`src/rtl/fir_seq_pkg.sv`:
```
// Shared types and constants for the FIR MAC sequencer: state encoding, MAC pipeline
// depth and the default coefficient table.
package fir_seq_pkg;

    localparam int unsigned MAC_LATENCY  = 2;
    localparam int unsigned DRAIN_CYCLES = MAC_LATENCY;
    localparam int unsigned NTAPS_MAX    = 64;
    localparam int unsigned TBL_AW       = $clog2(NTAPS_MAX);
    localparam int unsigned COEF_W       = 16;
    localparam int unsigned ACC_W        = 48;

    typedef enum logic [2:0] {
        StIdle,
        StClear,
        StRun,
        StDrain,
        StOut
    } seq_state_e;

    typedef logic [NTAPS_MAX-1:0][COEF_W-1:0] coef_tbl_t;

    // Ramp k+1: an impulse walks straight through the taps as 1, 2, 3, ...
    function automatic coef_tbl_t default_coef_table();
        coef_tbl_t t;
        for (int k = 0; k < NTAPS_MAX; k++) begin
            t[k] = COEF_W'(k + 1);
        end
        return t;
    endfunction

    localparam coef_tbl_t COEF_DEFAULT = default_coef_table();

endpackage

```
`src/rtl/fir_sample_ring.sv`:
```
// Circular sample history: one write port, combinational read addressed by tap
// distance from the newest sample, asynchronous clear.
module fir_sample_ring #(
    parameter int unsigned NTAPS = 16,
    parameter int unsigned DW    = 16,
    parameter int unsigned AW    = $clog2(NTAPS)
) (
    input  logic          clk,
    input  logic          rst_async,
    input  logic          we,
    input  logic [DW-1:0] wdata,
    input  logic [AW-1:0] rd_tap,
    output logic [DW-1:0] rd_data
);

    localparam logic [AW-1:0] LastIdx = AW'(NTAPS - 1);
    localparam logic [AW-1:0] OneAw   = AW'(1);
    localparam logic [AW-1:0] NTapsAw = AW'(NTAPS);

    logic [DW-1:0] mem_q [NTAPS];
    logic [AW-1:0] wr_ptr_q;
    logic [AW-1:0] rd_idx;

    always_ff @(posedge clk or posedge rst_async) begin
        if (rst_async) begin
            wr_ptr_q <= '0;
            for (int i = 0; i < NTAPS; i++) begin
                mem_q[i] <= '0;
            end
        end else if (we) begin
            mem_q[wr_ptr_q] <= wdata;
            wr_ptr_q        <= (wr_ptr_q == LastIdx) ? '0 : wr_ptr_q + OneAw;
        end
    end

    // Newest sample sits at wr_ptr-1; the wrapped sum is < NTAPS so modulo 2^AW is exact.
    always_comb begin
        if (wr_ptr_q > rd_tap) begin
            rd_idx = wr_ptr_q - rd_tap - OneAw;
        end else begin
            rd_idx = wr_ptr_q + NTapsAw - rd_tap - OneAw;
        end
    end

    assign rd_data = mem_q[rd_idx];

endmodule

```
`src/rtl/fir_macc_sequencer.sv`:
```
// Control stage feeding a 2-cycle DSP48E MAC: one NTAPS-tap FIR sum per accepted sample.
// Define FIR_SEQ_COEF_WR_EN for a writable coefficient file (coef_* ports).
module fir_macc_sequencer
    import fir_seq_pkg::*;
#(
    parameter int unsigned NTAPS = 16,
    parameter int unsigned DW    = 16,
    parameter int unsigned AW    = $clog2(NTAPS)
) (
    input  logic             clk,
    input  logic             rst_async,
    input  logic             in_valid,
    output logic             in_ready,
    input  logic [DW-1:0]    in_sample,
`ifdef FIR_SEQ_COEF_WR_EN
    input  logic             coef_we,
    input  logic [AW-1:0]    coef_addr,
    input  logic [DW-1:0]    coef_data,
`endif
    output logic [DW-1:0]    mac_a,
    output logic [DW-1:0]    mac_b,
    output logic             mac_clr,
    input  logic [ACC_W-1:0] mac_acc,
    output logic             out_valid,
    input  logic             out_ready,
    output logic [ACC_W-1:0] out_data
);

    localparam logic [AW-1:0] LastTap   = AW'(NTAPS - 1);
    localparam logic [AW-1:0] LastDrain = AW'(DRAIN_CYCLES - 1);
    localparam logic [AW-1:0] OneAw     = AW'(1);

    seq_state_e       state_q, state_d;
    logic [AW-1:0]    cnt_q, cnt_d;
    logic [ACC_W-1:0] out_data_d;
    logic [DW-1:0]    mac_a_d, mac_b_d;
    logic [DW-1:0]    ring_rd, coef_rd;
    logic             mac_clr_d, in_ready_d, out_valid_d;
    logic             accept;

    assign accept = in_valid && in_ready;

    fir_sample_ring #(
        .NTAPS(NTAPS),
        .DW   (DW),
        .AW   (AW)
    ) u_ring (
        .clk      (clk),
        .rst_async(rst_async),
        .we       (accept),
        .wdata    (in_sample),
        .rd_tap   (cnt_d),
        .rd_data  (ring_rd)
    );

`ifdef FIR_SEQ_COEF_WR_EN
    logic [DW-1:0] coef_q [NTAPS];

    // Writes only land in IDLE so a sum in flight always sees one coefficient set.
    always_ff @(posedge clk or posedge rst_async) begin
        if (rst_async) begin
            for (int i = 0; i < NTAPS; i++) begin
                coef_q[i] <= DW'(COEF_DEFAULT[TBL_AW'(i)]);
            end
        end else if (coef_we && (state_q == StIdle)) begin
            coef_q[coef_addr] <= coef_data;
        end
    end

    assign coef_rd = coef_q[cnt_d];
`else
    assign coef_rd = DW'(COEF_DEFAULT[TBL_AW'(cnt_d)]);
`endif

    always_comb begin
        state_d    = state_q;
        cnt_d      = cnt_q;
        out_data_d = out_data;
        unique case (state_q)
            StIdle: begin
                if (accept) begin
                    state_d = StClear;
                end
            end
            StClear: begin
                state_d = StRun;
                cnt_d   = '0;
            end
            StRun: begin
                if (cnt_q == LastTap) begin
                    state_d = StDrain;
                    cnt_d   = '0;
                end else begin
                    cnt_d = cnt_q + OneAw;
                end
            end
            StDrain: begin
                if (cnt_q == LastDrain) begin
                    state_d    = StOut;
                    out_data_d = mac_acc;
                end else begin
                    cnt_d = cnt_q + OneAw;
                end
            end
            StOut: begin
                if (out_ready) begin
                    state_d = StIdle;
                end
            end
            default: state_d = StIdle;
        endcase
    end

    // Outputs are registered from the next state so they line up with it cycle for cycle.
    always_comb begin
        mac_a_d     = '0;
        mac_b_d     = '0;
        mac_clr_d   = (state_d == StClear);
        in_ready_d  = (state_d == StIdle);
        out_valid_d = (state_d == StOut);
        if (state_d == StRun) begin
            mac_a_d = ring_rd;
            mac_b_d = coef_rd;
        end
    end

    always_ff @(posedge clk or posedge rst_async) begin
        if (rst_async) begin
            state_q   <= StIdle;
            cnt_q     <= '0;
            in_ready  <= 1'b0;
            mac_clr   <= 1'b1;
            mac_a     <= '0;
            mac_b     <= '0;
            out_valid <= 1'b0;
            out_data  <= '0;
        end else begin
            state_q   <= state_d;
            cnt_q     <= cnt_d;
            in_ready  <= in_ready_d;
            mac_clr   <= mac_clr_d;
            mac_a     <= mac_a_d;
            mac_b     <= mac_b_d;
            out_valid <= out_valid_d;
            out_data  <= out_data_d;
        end
    end

endmodule

```
`config.mk`:
```
export PLATFORM = asap7
export DESIGN_NAME = fir_macc_sequencer
export DESIGN_NICKNAME = d
export VERILOG_FILES = /design/src/rtl/fir_seq_pkg.sv /design/src/rtl/fir_sample_ring.sv /design/src/rtl/fir_macc_sequencer.sv
export SDC_FILE = /design/constraint.sdc
export NUM_CORES = 1
export LEC_CHECK = 0
export BUFFER_PORTS_ARGS = -buffer_cell BUFx2_ASAP7_75t_R
export CAP_MARGIN = 0
export CORE_UTILIZATION = 30
export CORNER = WC
export CTS_CLUSTER_DIAMETER = 5
export DETAILED_ROUTE_END_ITERATION = 6
export GPL_TIMING_DRIVEN = 0
export PLACE_DENSITY = 0.47
export SETUP_SLACK_MARGIN = 40.0
export SKIP_LAST_GASP = 1
export SYNTH_ARGS = -nofsm -noshare
export SYNTH_HDL_FRONTEND = slang
export SYNTH_SLANG_ARGS = --single-unit
```
`constraint.sdc`:
```
# times in ps, capacitances in fF
create_clock -name clk -period 5170 [get_ports clk]
set_clock_uncertainty 15 [all_clocks]
set_input_delay 258.5 -clock clk [delete_from_list [all_inputs] [get_ports clk]]
set_output_delay 258.5 -clock clk [all_outputs]
set_load 3 [all_outputs]
```
# Word level (Yosys, flattened, before mapping)
# Memory sizes are Yosys's and may differ from the RTL's.
# Cells that the tools add are included.
# op_classes
addsub	4
n_lt_le_gt_ge	4
eq_ne	10
mux	18
bitwise_logic	2
n_reduce_logical	5
# ops
operator	count
$bwmux 256	1
$mux 16	6
$bmux 16 s4	1
$demux 16 s4	1
$pmux 3 s5	1
$mux 3	4
$mux 4	3
$pmux 4 s3	1
$ge 5x5->1 const B	2
$not 4->5	2
$eq 3x2->1 const B	3
$add 4x1->4 const B	2
$eq 4x4->1 const B	2
$lt 4x7->1 const B	1
$eq 3x1->1 const B	2
$eq 3x3->1 const B	2
$logic_not 3->1	2
$lt 5x1->1 const B	1
$eq 4x1->1 const B	1
$sub 4x1->4 const B	1
$sub 4x4->4	1
$logic_and 1x1->1	2
$reduce_and 2->1	1
# word_totals
regBits	350
rom_bits	256
inputBits	68
out_inout_bits	83
word_cells	69
n_memories	1
# mem_list
memory	words	word_bits	rd	rd_clocked_by_memory_dff	wr	line	rtl
(name not given)	16	16	1	0	0	fir_macc_sequencer.sv:72	assign coef_rd = DW'(COEF_DEFAULT[TBL_AW'(cnt_d)]);

# Longest topological paths before layout
# Gate-level depths: netlist (run 1).
# logic_depth
word_depth	10
ltp_mapped	13
ltp_nobuf	10

# By module
# A second synthesis (run 1) with hierarchy kept.
# unflattened
hier_cells	1727
hier_area_um2	256.827
# modules_own_cells
mod	n_inst	cells_each	area_each_um2	seq_area_each_um2
fir_sample_ring	1	1380	205.563	98.561
fir_macc_sequencer	1	347	51.263	29.568

# Least setup slack after synthesis (run 1)
# OpenSTA, ideal clock, no wires.
# synth_timing
kind	flip-flop to flip-flop
start	register cnt_q[1]
end	register mac_a[3]
setup_time_ps	38.7
t_arrival_ps	645.4
required_ps	5116.3
setup_slack_ps	4470.9
stages_incl_launch_ff	13
path_buffers	3
period_less_slack_ps	699.1
path_cell_list	DFFASRHQNx1 > AND3x2 > AOI21x1 > OA211x2 > INVx1 > FAx1 > BUFx2 > INVx1 > BUFx2 > BUFx2 > AOI21x1 > OA211x2 > OAI22x1
# synth_between
elab_chain_cells	10
word_cells_on_any_way	17
classes_between	3 x add/sub; 3 x eq/ne; 10 x mux; 1 x bitwise
# synth_rtl
item	line	rtl
from (decl)	fir_macc_sequencer.sv:34	logic [AW-1:0] cnt_q, cnt_d;
from (signal assigned)	fir_macc_sequencer.sv:139	cnt_q <= cnt_d;
$add 4x1->4 (tied with other cells)	fir_macc_sequencer.sv:94, fir_macc_sequencer.sv:102	
$mux 4, on equally long branches	fir_macc_sequencer.sv:98, fir_macc_sequencer.sv:90	
$pmux 4 s3	fir_macc_sequencer.sv:79	unique case (state_q)
$sub 4x4->4	fir_sample_ring.sv:39, fir_sample_ring.sv:41	
$sub 4x1->4	fir_sample_ring.sv:39, fir_sample_ring.sv:41	
$not 4->5 (implied by the code)	fir_sample_ring.sv:45	assign rd_data = mem_q[rd_idx];
$bmux 16 s4	fir_sample_ring.sv:45	
$mux 16 (implied by the code) (2 in series)	fir_sample_ring.sv:45	
$mux 16 (*)	fir_macc_sequencer.sv:121	if (state_d == StRun) begin
net mac_a_d[3]	fir_macc_sequencer.sv:36	logic [DW-1:0] mac_a_d, mac_b_d;
to (signal assigned)	fir_macc_sequencer.sv:142	mac_a <= mac_a_d;
to (decl)	fir_macc_sequencer.sv:20	output logic [DW-1:0] mac_a,
# The timed path passes the listed nets; every way through them passes the cells marked *. The select of a mux whose other input is x is not followed.
# A chain may end at the register's enable or synchronous reset.

# Worst setup path after layout (run 1)
# layout_timing
start	register cnt_q[1]
end	register mac_a[7]
# layout_between
elab_chain_cells	10
word_cells_on_any_way	17
classes_between	3 x add/sub; 3 x eq/ne; 10 x mux; 1 x bitwise
# layout_rtl
item	line
$add 4x1->4 (tied with other cells)	fir_macc_sequencer.sv:94, fir_macc_sequencer.sv:102
$mux 4, on equally long branches	fir_macc_sequencer.sv:98, fir_macc_sequencer.sv:90
$pmux 4 s3 (*)	fir_macc_sequencer.sv:79
net cnt_d[1]	fir_macc_sequencer.sv:34
$sub 4x4->4 (*)	fir_sample_ring.sv:39, fir_sample_ring.sv:41
$sub 4x1->4 (*)	fir_sample_ring.sv:39, fir_sample_ring.sv:41
$not 4->5 (implied by the code) (*)	fir_sample_ring.sv:45
$bmux 16 s4 (*)	fir_sample_ring.sv:45
$mux 16 (implied by the code) (*) (2 in series)	fir_sample_ring.sv:45
$mux 16 (*)	fir_macc_sequencer.sv:121
net mac_a_d[7]	fir_macc_sequencer.sv:36
# Marked as above.

==> results of run 1 <==
==> path summary, 6_finish.rpt <==
kind | end | slack, ps | cells after the start
setup / recovery | mac_a[7] | 4308 | 11
min in group asynchronous | u_ring.mem_q[100] | 127 | 2
max in group asynchronous | u_ring.mem_q[169] | 4738 | 6
setup reg to reg | mac_a[7] | 4308 | 11
hold reg to reg | u_ring.mem_q[189] | 87 | 2
hold / removal | u_ring.mem_q[189] | 87 | 2
==> stage by stage <==
| step | hold slack, ps | instances | util [%] |
|---|---|---|---|
| 2_1_floorplan | 84.3 | 2061 | - |
| 3_3_place_gp | 86.4 | 2468 | 34.2 |
| 3_5_place_dp | 87.1 | 2478 | 34.6 |
| 4_1_cts | 86.9 | 2616 | 38.4 |
| 5_1_grt | 90.8 | 2616 | 38.4 |
| 6_report | 86.7 | 2616 | 38.4 |
==> state kept, by name, indices dropped and copies added (netlist names) <==
register	flops
cnt_q	4
in_ready	1
mac_a	16
mac_b	5
mac_clr	1
out_data	48
out_valid	1
state_q	2
u_ring.mem_q	256
u_ring.wr_ptr_q	4
==> per-layer routing <==
layer	vias up	part of all wire, %	track usage, %
M3	1078	48	18.7
M5	0	2.4	1.78
M2	11200	40	22.5
M1	6604	-	-
M6	0	0	0
M4	199	9.7	3.45
M7	-	0	0
==> cell type report <==
class	instances	area [sq um]
Tie cell	349	15.3
Timing Repair Buffer	149	13.3
Clock buffer	106	27.8
Sequential cell	338	128
Clock inverter	32	3.85
Inverter	90	4.04
Tap cell	268	7.81
Fill cell	4197	518
Multi-Input combinational cell	1115	110
Buffer	169	13.0
==> worst max-delay path, stage by stage (launching register included) <==
cell and delay, ps:
DFFASRHQNx1 108, AND3x2 61, AO21x2 40, AOI221x1 71
FAx1 97, BUFx2 55, INVx1 47, BUFx2 78
BUFx2 87, AOI21x1 48, OA211x2 67, OAI22x1 33
==> cells in the final DEF, fill, tap and decap left out, types with 8 or more instances in the layout <==
cell type      n
NAND2x1      274
TIEHIx1      338
AOI21x1       34
TIELOx1       11
INVx4         10
INVx1         86
OAI22x1       18
INVx3          9
DFFASRHQNx1  338
BUFx8         21
XNOR2x2        8
BUFx16f       78
AND2x2        49
BUFx10         8
OR3x1         87
BUFx2        308
AND4x1        18
AND3x1         8
OA211x2       17
OA21x2       415
AO21x1       128
AOI211x1      16
OR4x1         20
==> kinds of logic after synthesis <==
kind of cell	Yosys count	share of synthesized area, %
AO/OA/AOI/OAI	634	25.8
AND/OR/NAND/NOR	467	16.3
flip-flops	338	50.3
buffers and inverters	259	6.68
XOR/XNOR	11	0.698
adder cells (fa/ha/maj)	3	0.183
other	2	0.0343
==> metrics.cfg, run 1 <==
[yosys]
async_reset_ff_share_pct=100
ys.flop_type=DFFASRHQNx1
synth_area_leaders=DFFASRHQNx1, OA21x2, NAND2x1
synth.top_cell.area_share_pct=50.3
syn_area_per_cell_sq_um=0.149
synth_warnings=1
synthTopCellsByCount=OA21x2, DFFASRHQNx1, NAND2x1
syn_area_sq_um=255
ys_ff_latch=338
yosysMostFrequentCell=OA21x2
netlist_instances=1714
yosys.cell_types.count=37
ys_seq_area_share_pct=50.3
yosys.area.top_type=DFFASRHQNx1

[critical_path]
crit_start=cnt_q[1]
arrival_ps=941
worstReg2RegStart=cnt_q[1]
startpoint_type=register
worstPathRequired_ps=5249
critPathKind=register to register
crit_fanout=10
cp-end-kind=register

[clocking]
cts_resized=0
clk_pin_slew_ps=15
cts_tree=done
cts_max_level=3
clockBufferDepth=3
cts_sinks=338
numCtsBuffers=75
hold_buffers=0
root_buffer=BUFx8
worst_skew_pair.late_latency_ps=143
cts_setup_buffers=0

[placement]
gp_congestion=0.605
place_worst_setup_slack_ps=4319
io_buffer_count=139
dp_hpwl_um=5510
dpl_cell_area_sq_um=291

[timing]
setup_viol=0
rsz0062_at_grt=no
worst_slew_pin_slew_ps=150
fmax_mhz=1160
finalWorstSetupSlack_ps=4308
slew-limit-headroom_pct=53.1
hold_viol=0
finalCritPeriodShare_pct=16.7
period_minus_slack_ps=862
finalMaxSlewViolations=0
setup_tns_ps=0

[routing]
wl_m2_um=3080
drc_errors=0
dr_wl_m3_um=3700
first_pass_iters=6
ant_nets=0
drt_iter0_markers=388
totalWireLength_um=7720
vias=19100
wl_per_cell_um=2.95
routed-wl-m4_um=748
viasPerCell=7.31

[global_route]
grt_pass1_wl_um=11100
grt_pass1_vias=17100
grtUsageTotal_pct=9.47
grt_start_max_net_pins=40
grt-ovfl-total=0

[floorplan]
die_w_um=31.1
pin_count=151
start_util_pct=30.3
die_y_um=31.1
die_area_sq_um=970
num_rows=107
core-area_sq_um=841

[cells_and_area]
antenna_cells=0
final_net_count=2356
area_growth_syn_to_layout_pct=26.7
drive_above_1_share_pct=40.9
final_cell_area_sq_um=323

[run_status]
status=complete, no violations

[min_path]
min_from=u_ring.mem_q[189]
hp-class=register to register

[run]
maxCapViolCount=0

Power of run 1 is not shown: default switching activity piles up to over one toggle a cycle in this logic, so the estimate is an artifact.
==> run 2, diff against run 1 <==
--- a/config.mk
+++ b/config.mk
@@ -12,7 +12,7 @@
 export CTS_CLUSTER_DIAMETER = 5
 export DETAILED_ROUTE_END_ITERATION = 6
 export GPL_TIMING_DRIVEN = 0
-export PLACE_DENSITY = 0.47
+export PLACE_DENSITY = 0.48
 export SETUP_SLACK_MARGIN = 40.0
 export SKIP_LAST_GASP = 1
 export SYNTH_ARGS = -nofsm -noshare
==> constraint.sdc (replaced) <==
# times in ps, capacitances in fF
create_clock -name clk -period 760 [get_ports clk]
set_clock_uncertainty 15 [all_clocks]
set_input_delay 38 -clock clk [delete_from_list [all_inputs] [get_ports clk]]
set_output_delay 38 -clock clk [all_outputs]
set_load 3 [all_outputs]
==> run 2 against run 1 <==
  * Count of clock-buffer cells in the layout increased by 2
  * Flip-flop and latch count unchanged
  * Via count grew 6.6%
  * First-iteration DRC count decreased by 6.4%
  * Die area unchanged
  * Maximum frequency increased by 21%
  * Setup slack got worse by 4300 ps
  * Critical path type unchanged
  * Largest cell class unchanged
==> metrics.cfg, run 2 (same netlist as run 1, synthesis figures left out) <==
[routing]
ant_nets=0
viasPerCell=7.12
drc_errors=0
vias=20400
totalWireLength_um=8040
wl_per_cell_um=2.81
drt_iter0_markers=363
first_pass_iters=4

[power_and_ir_drop]
internal_power_w=0.00226
ir_worst_vdd_uv=4420
p_seq_share_pct=21.6
p_comb_share_pct=55.0
switching_share_pct=38.6
power.net_switching_w=0.00142
leakage_nw=3890
p_clk_share_pct=23.4
power_density_nw_per_um2=10800

[cells_and_area]
final_net_count=2606
antenna_cells=0
largest_reg_flops=256
layout_common_cells=BUFx2, OA21x2, DFFASRHQNx1, TIEHIx1, NAND2x1
top_register=u_ring.mem_q
area_growth_syn_to_layout_pct=33.3
reg_top3=u_ring.mem_q x256, out_data x48, mac_a x16
final_common_cell=BUFx2
stdcell_count=2860
drive_above_1_share_pct=46.6

[clocking]
clk_pin_slew_ps=14
numCtsBuffers=73
cts_tree=done
clockBufferDepth=3
root_buffer=BUFx8
cts_max_level=3
worst_skew_pair.late_latency_ps=137
cts_sinks=338

[timing]
worst_slew_pin_slew_ps=259
setup_viol=0
period_minus_slack_ps=712
hold_viol=0
slew-limit-headroom_pct=18.9
finalWorstSetupSlack_ps=47.6
finalMaxSlewViolations=0
rsz0062_at_grt=no
finalCritPeriodShare_pct=93.7
fmax_mhz=1400

[global_route]
grt_pass1_wl_um=11600
grt-ovfl-total=0
grt_pass1_vias=18200
grt_start_max_net_pins=93
grtUsageTotal_pct=9.89

[placement]
io_buffer_count=139
dp_hpwl_um=5410
gp_congestion=0.602
place_worst_setup_slack_ps=-84.0
dp.cells=2471

[floorplan]
start_util_pct=30.3
die_area_sq_um=970
die_w_um=31.1
core-area_sq_um=841
num_rows=107
pin_count=151
die_y_um=31.1

[critical_path]
startpoint_type=register
crit_chain=BUFx6f > NAND2x2 > AO21x1 > OA211x2 > INVx2 > FAx1 > XNOR2x2 > XNOR2x2 > BUFx3 > OR4x1 > OA211x2 > OAI22x1
rr_endpoint=mac_a[10]
crit_family=compound AO/OA/AOI/OAI gates
max_stage_delay_ps=89
r2r_setup_slack_ps=48
crit_start=state_q[1]
slowest_stage=DFFASRHQNx1
worstPathRequired_ps=835
worstReg2RegStart=state_q[1]
critPathKind=register to register
cp.buffers_inverters=3
reg2regPathDepth=12
cp-end-kind=register
crit_fanout=8
arrival_ps=788

[min_path]
min_from=in_sample[10]
hold_path_end=u_ring.mem_q[90]
hp-class=primary input to register
hold_path_depth=4

[run_status]
status=complete, no violations

[run]
maxCapViolCount=0

==> run 2: tightest hold or removal path, stage by stage <==
cell	delay, ps
BUFx2	23
BUFx2	31
BUFx2	48
OA21x2	42
==> run 2: final cells by class <==
type	count	area, sq um
Buffer	169	13.7
Clock buffer	108	28.4
Clock inverter	22	2.13
Fill cell	4056	501
Inverter	90	4.21
Multi-Input combinational cell	1115	110
Sequential cell	338	128
Tap cell	268	7.81
Tie cell	349	15.3
Timing Repair Buffer	401	30.4
==> run 2: what timing repair did <==
action / CTS / global route
cloned: 0 / 0
hold buffers: 241 / 0
hold endpoints to repair: 286 / 0
pin swaps: 3 / 7
endpoints found under the setup margin: 16 / 14
setup buffers: 4 / 14
==> run 2: routing by layer <==
layer  GRT usage [%]  routed length, um  vias to the layer above
M3              19.7               3870                     1280
M5              1.91                191                        0
M2              23.4               3100                    11800
M7                 0                  0                        -
M6                 0                  0                        0
M1                 -                  -                     7099
M4              3.47                882                      176
==> run 2: metrics by stage <==
stage                     cell area (sq um)  hold slack [ps]  utilization, %  TNS (ps)  total power (W)
after floorplan                         270             37.8               -         0          0.00227
after global placement                  288             63.0            34.3     -1101          0.00270
after detailed placement                289             63.5            34.4     -1105          0.00270
after CTS                               338           0.0866            40.2         0          0.00365
after global routing                    340            0.586            40.4         0          0.00380
final                                   340             8.65            40.4         0          0.00368
==> run 2: worst max path at each step <==
stage	to	depth (start not counted)
after floorplan	mac_a[3]	12
after global placement	mac_a[5]	11
after detailed placement	mac_a[5]	11
after CTS	mac_a[5]	11
after global routing	mac_a[10]	12
final	mac_a[10]	12
==> run 2: power by group through the flow <==
stage          logic (W)  registers [W]  clock network, W
2_1_floorplan    0.00149       0.000786                 0
3_3_place_gp     0.00190       0.000804                 0
3_5_place_dp     0.00190       0.000800                 0
6_report         0.00203       0.000795          0.000863
4_1_cts          0.00198       0.000795          0.000871
5_1_grt          0.00210       0.000804          0.000894
Note: power is estimated with default switching activity, not from simulation.
==> run 3, diff against run 2 <==
--- a/config.mk
+++ b/config.mk
@@ -12,7 +12,6 @@
 export CTS_CLUSTER_DIAMETER = 5
 export DETAILED_ROUTE_END_ITERATION = 6
 export GPL_TIMING_DRIVEN = 0
-export PLACE_DENSITY = 0.48
 export SETUP_SLACK_MARGIN = 40.0
 export SKIP_LAST_GASP = 1
 export SYNTH_ARGS = -nofsm -noshare
==> run 3 against run 2 <==
  * Sequential share of layout area rose by 0.34 points
  * Maximum frequency is 0.47% higher
  * Critical path depth up 1
  * Setup slack improved by 3.3 ps
  * Critical path type unchanged
  * Critical endpoint is now mac_a[11]
  * Largest cell class unchanged
  * Highest routed layer is now M6
==> metrics.cfg, run 3 (same netlist as run 1, synthesis figures left out) <==
[run_status]
status=complete, no violations

[critical_path]
reg2regPathDepth=13
startpoint_type=register
worstPathRequired_ps=846
critPathKind=register to register
worstReg2RegStart=state_q[0]
cp-end-kind=register
crit_fanout=10
r2r_setup_slack_ps=51
arrival_ps=795
rr_endpoint=mac_a[11]

[timing]
slew-limit-headroom_pct=43.0
finalCritPeriodShare_pct=93.3
fmax_mhz=1410
setup_tns_ps=0
hold_viol=0
hold-worst-slack_ps=8.22
rsz0062_at_grt=yes
finalMaxSlewViolations=0
worst_slew_pin_slew_ps=182
setup_viol=0
period_minus_slack_ps=709

[routing]
vias=20700
routed-wl-m4_um=1050
viasPerCell=7.24
wl_m2_um=2690
drc_errors=0
routed.top_layer=M6
wl_per_cell_um=2.66
totalWireLength_um=7610
drt_iter0_markers=449
dr_wl_m3_um=3680
ant_nets=0
first_pass_iters=4

[clocking]
numCtsBuffers=56
worst_skew_pair.late_latency_ps=148
cts_sinks=338
clockBufferDepth=3
root_buffer=BUFx8
cts_max_level=2
cts_tree=done
clk_pin_slew_ps=17

[floorplan]
die_w_um=31.1
start_util_pct=30.3
pin_count=151
core-area_sq_um=841
die_area_sq_um=970
num_rows=107
die_y_um=31.1

[global_route]
grtUsageTotal_pct=9.30
grt_start_max_net_pins=109
grt_pass1_wl_um=11100
grt_pass1_vias=18300
grt-ovfl-total=0

[power_and_ir_drop]
p_comb_share_pct=57.5
power.net_switching_w=0.00141
ir_worst_vdd_uv=4490
p_seq_share_pct=22.8
leakage_nw=3760
power_density_nw_per_um2=10400
internal_power_w=0.00207
p_clk_share_pct=19.7
switching_share_pct=40.5

[cells_and_area]
final_net_count=2614
antenna_cells=0
final_common_cell=BUFx2
layout_common_cells=BUFx2, OA21x2, DFFASRHQNx1, TIEHIx1, NAND2x1
drive_above_1_share_pct=46.5
largest_reg_flops=256
reg_top3=u_ring.mem_q x256, out_data x48, mac_a x16
nFillCells=3850
top_register=u_ring.mem_q
area_growth_syn_to_layout_pct=32.1

[min_path]
hp-class=primary input to asynchronous set/reset pin

[placement]
io_buffer_count=139
gp_congestion=0.616
dp_hpwl_um=5080

[run]
maxCapViolCount=0

-- run 3: changes by cell type in the layout (fill, tap and decap cells not counted), sizes merged --
cell / change
BUF: -19
CKINVDC: +13
INV: +4
-- run 3: worst max-delay path: stages (launching register included) --
cell         delay (ps)
DFFASRHQNx1          91
BUFx6f               39
NAND2x2              26
AO21x1               36
OA211x2              57
INVx2                22
FAx1                 40
XNOR2x2              72
XOR2x2               51
BUFx3                45
BUFx3                48
OR3x1                54
AND4x1               32
OAI22x1              29
-- run 3: worst max-delay path by stage --
| stage | start | to | cells past startpoint |
|---|---|---|---|
| after floorplan | cnt_q[1] | mac_a[3] | 12 |
| after global placement | state_q[0] | mac_a[5] | 13 |
| after detailed placement | state_q[0] | mac_a[5] | 13 |
| after CTS | state_q[0] | mac_a[4] | 12 |
| after global routing | state_q[0] | mac_a[10] | 12 |
| final | state_q[0] | mac_a[11] | 13 |
-- run 3: power by group through the flow --
stage | sequential, W | combinational [W] | clock (W)
4_1_cts | 0.000793 | 0.00195 | 0.000691
3_3_place_gp | 0.000802 | 0.00185 | 0
3_5_place_dp | 0.000799 | 0.00187 | 0
6_report | 0.000793 | 0.00201 | 0.000688
5_1_grt | 0.000802 | 0.00207 | 0.000711
2_1_floorplan | 0.000786 | 0.00149 | 0
-- run 3: stage by stage --
step	util, %	instances	cell area (sq um)	total power (W)	setup slack [ps]
final	40.0	2858	337	0.00349	50.9
after global routing	40.0	2858	337	0.00359	36.5
after CTS	39.9	2849	336	0.00344	43.1
after detailed placement	34.4	2471	289	0.00267	-71.5
after global placement	34.3	2468	288	0.00265	-58.4
after floorplan	-	2061	270	0.00227	60.9
-- run 3: cell type report --
| class | instances | area (sq um) | share of cell area, % |
|---|---|---|---|
| sequential | 338 | 128 | 38.1 |
| buffer | 169 | 13.6 | 4.04 |
| clock buffer | 64 | 18.3 | 5.45 |
| timing repair buffer | 426 | 32.3 | 9.59 |
| clock inverter | 39 | 7.38 | 2.19 |
| tie | 349 | 15.3 | 4.53 |
| multi-input combinational | 1115 | 110 | 32.6 |
| tap | 268 | 7.81 | 2.32 |
| inverter | 90 | 4.21 | 1.25 |
-- run 3: layer usage --
metal / GRT usage (%) / vias up
M7: 0 / -
M6: 0 / 0
M5: 1.68 / 2
M4: 3.00 / 160
M3: 18.6 / 1695
M2: 22.2 / 11700
M1: - / 7104
-- run 3: what timing repair did --
item	in CTS	in global routing
hold buffers	269	0
setup endpoints to repair	16	16
setup buffers	6	9
pin swaps	3	6
endpoints found under the hold margin	439	0
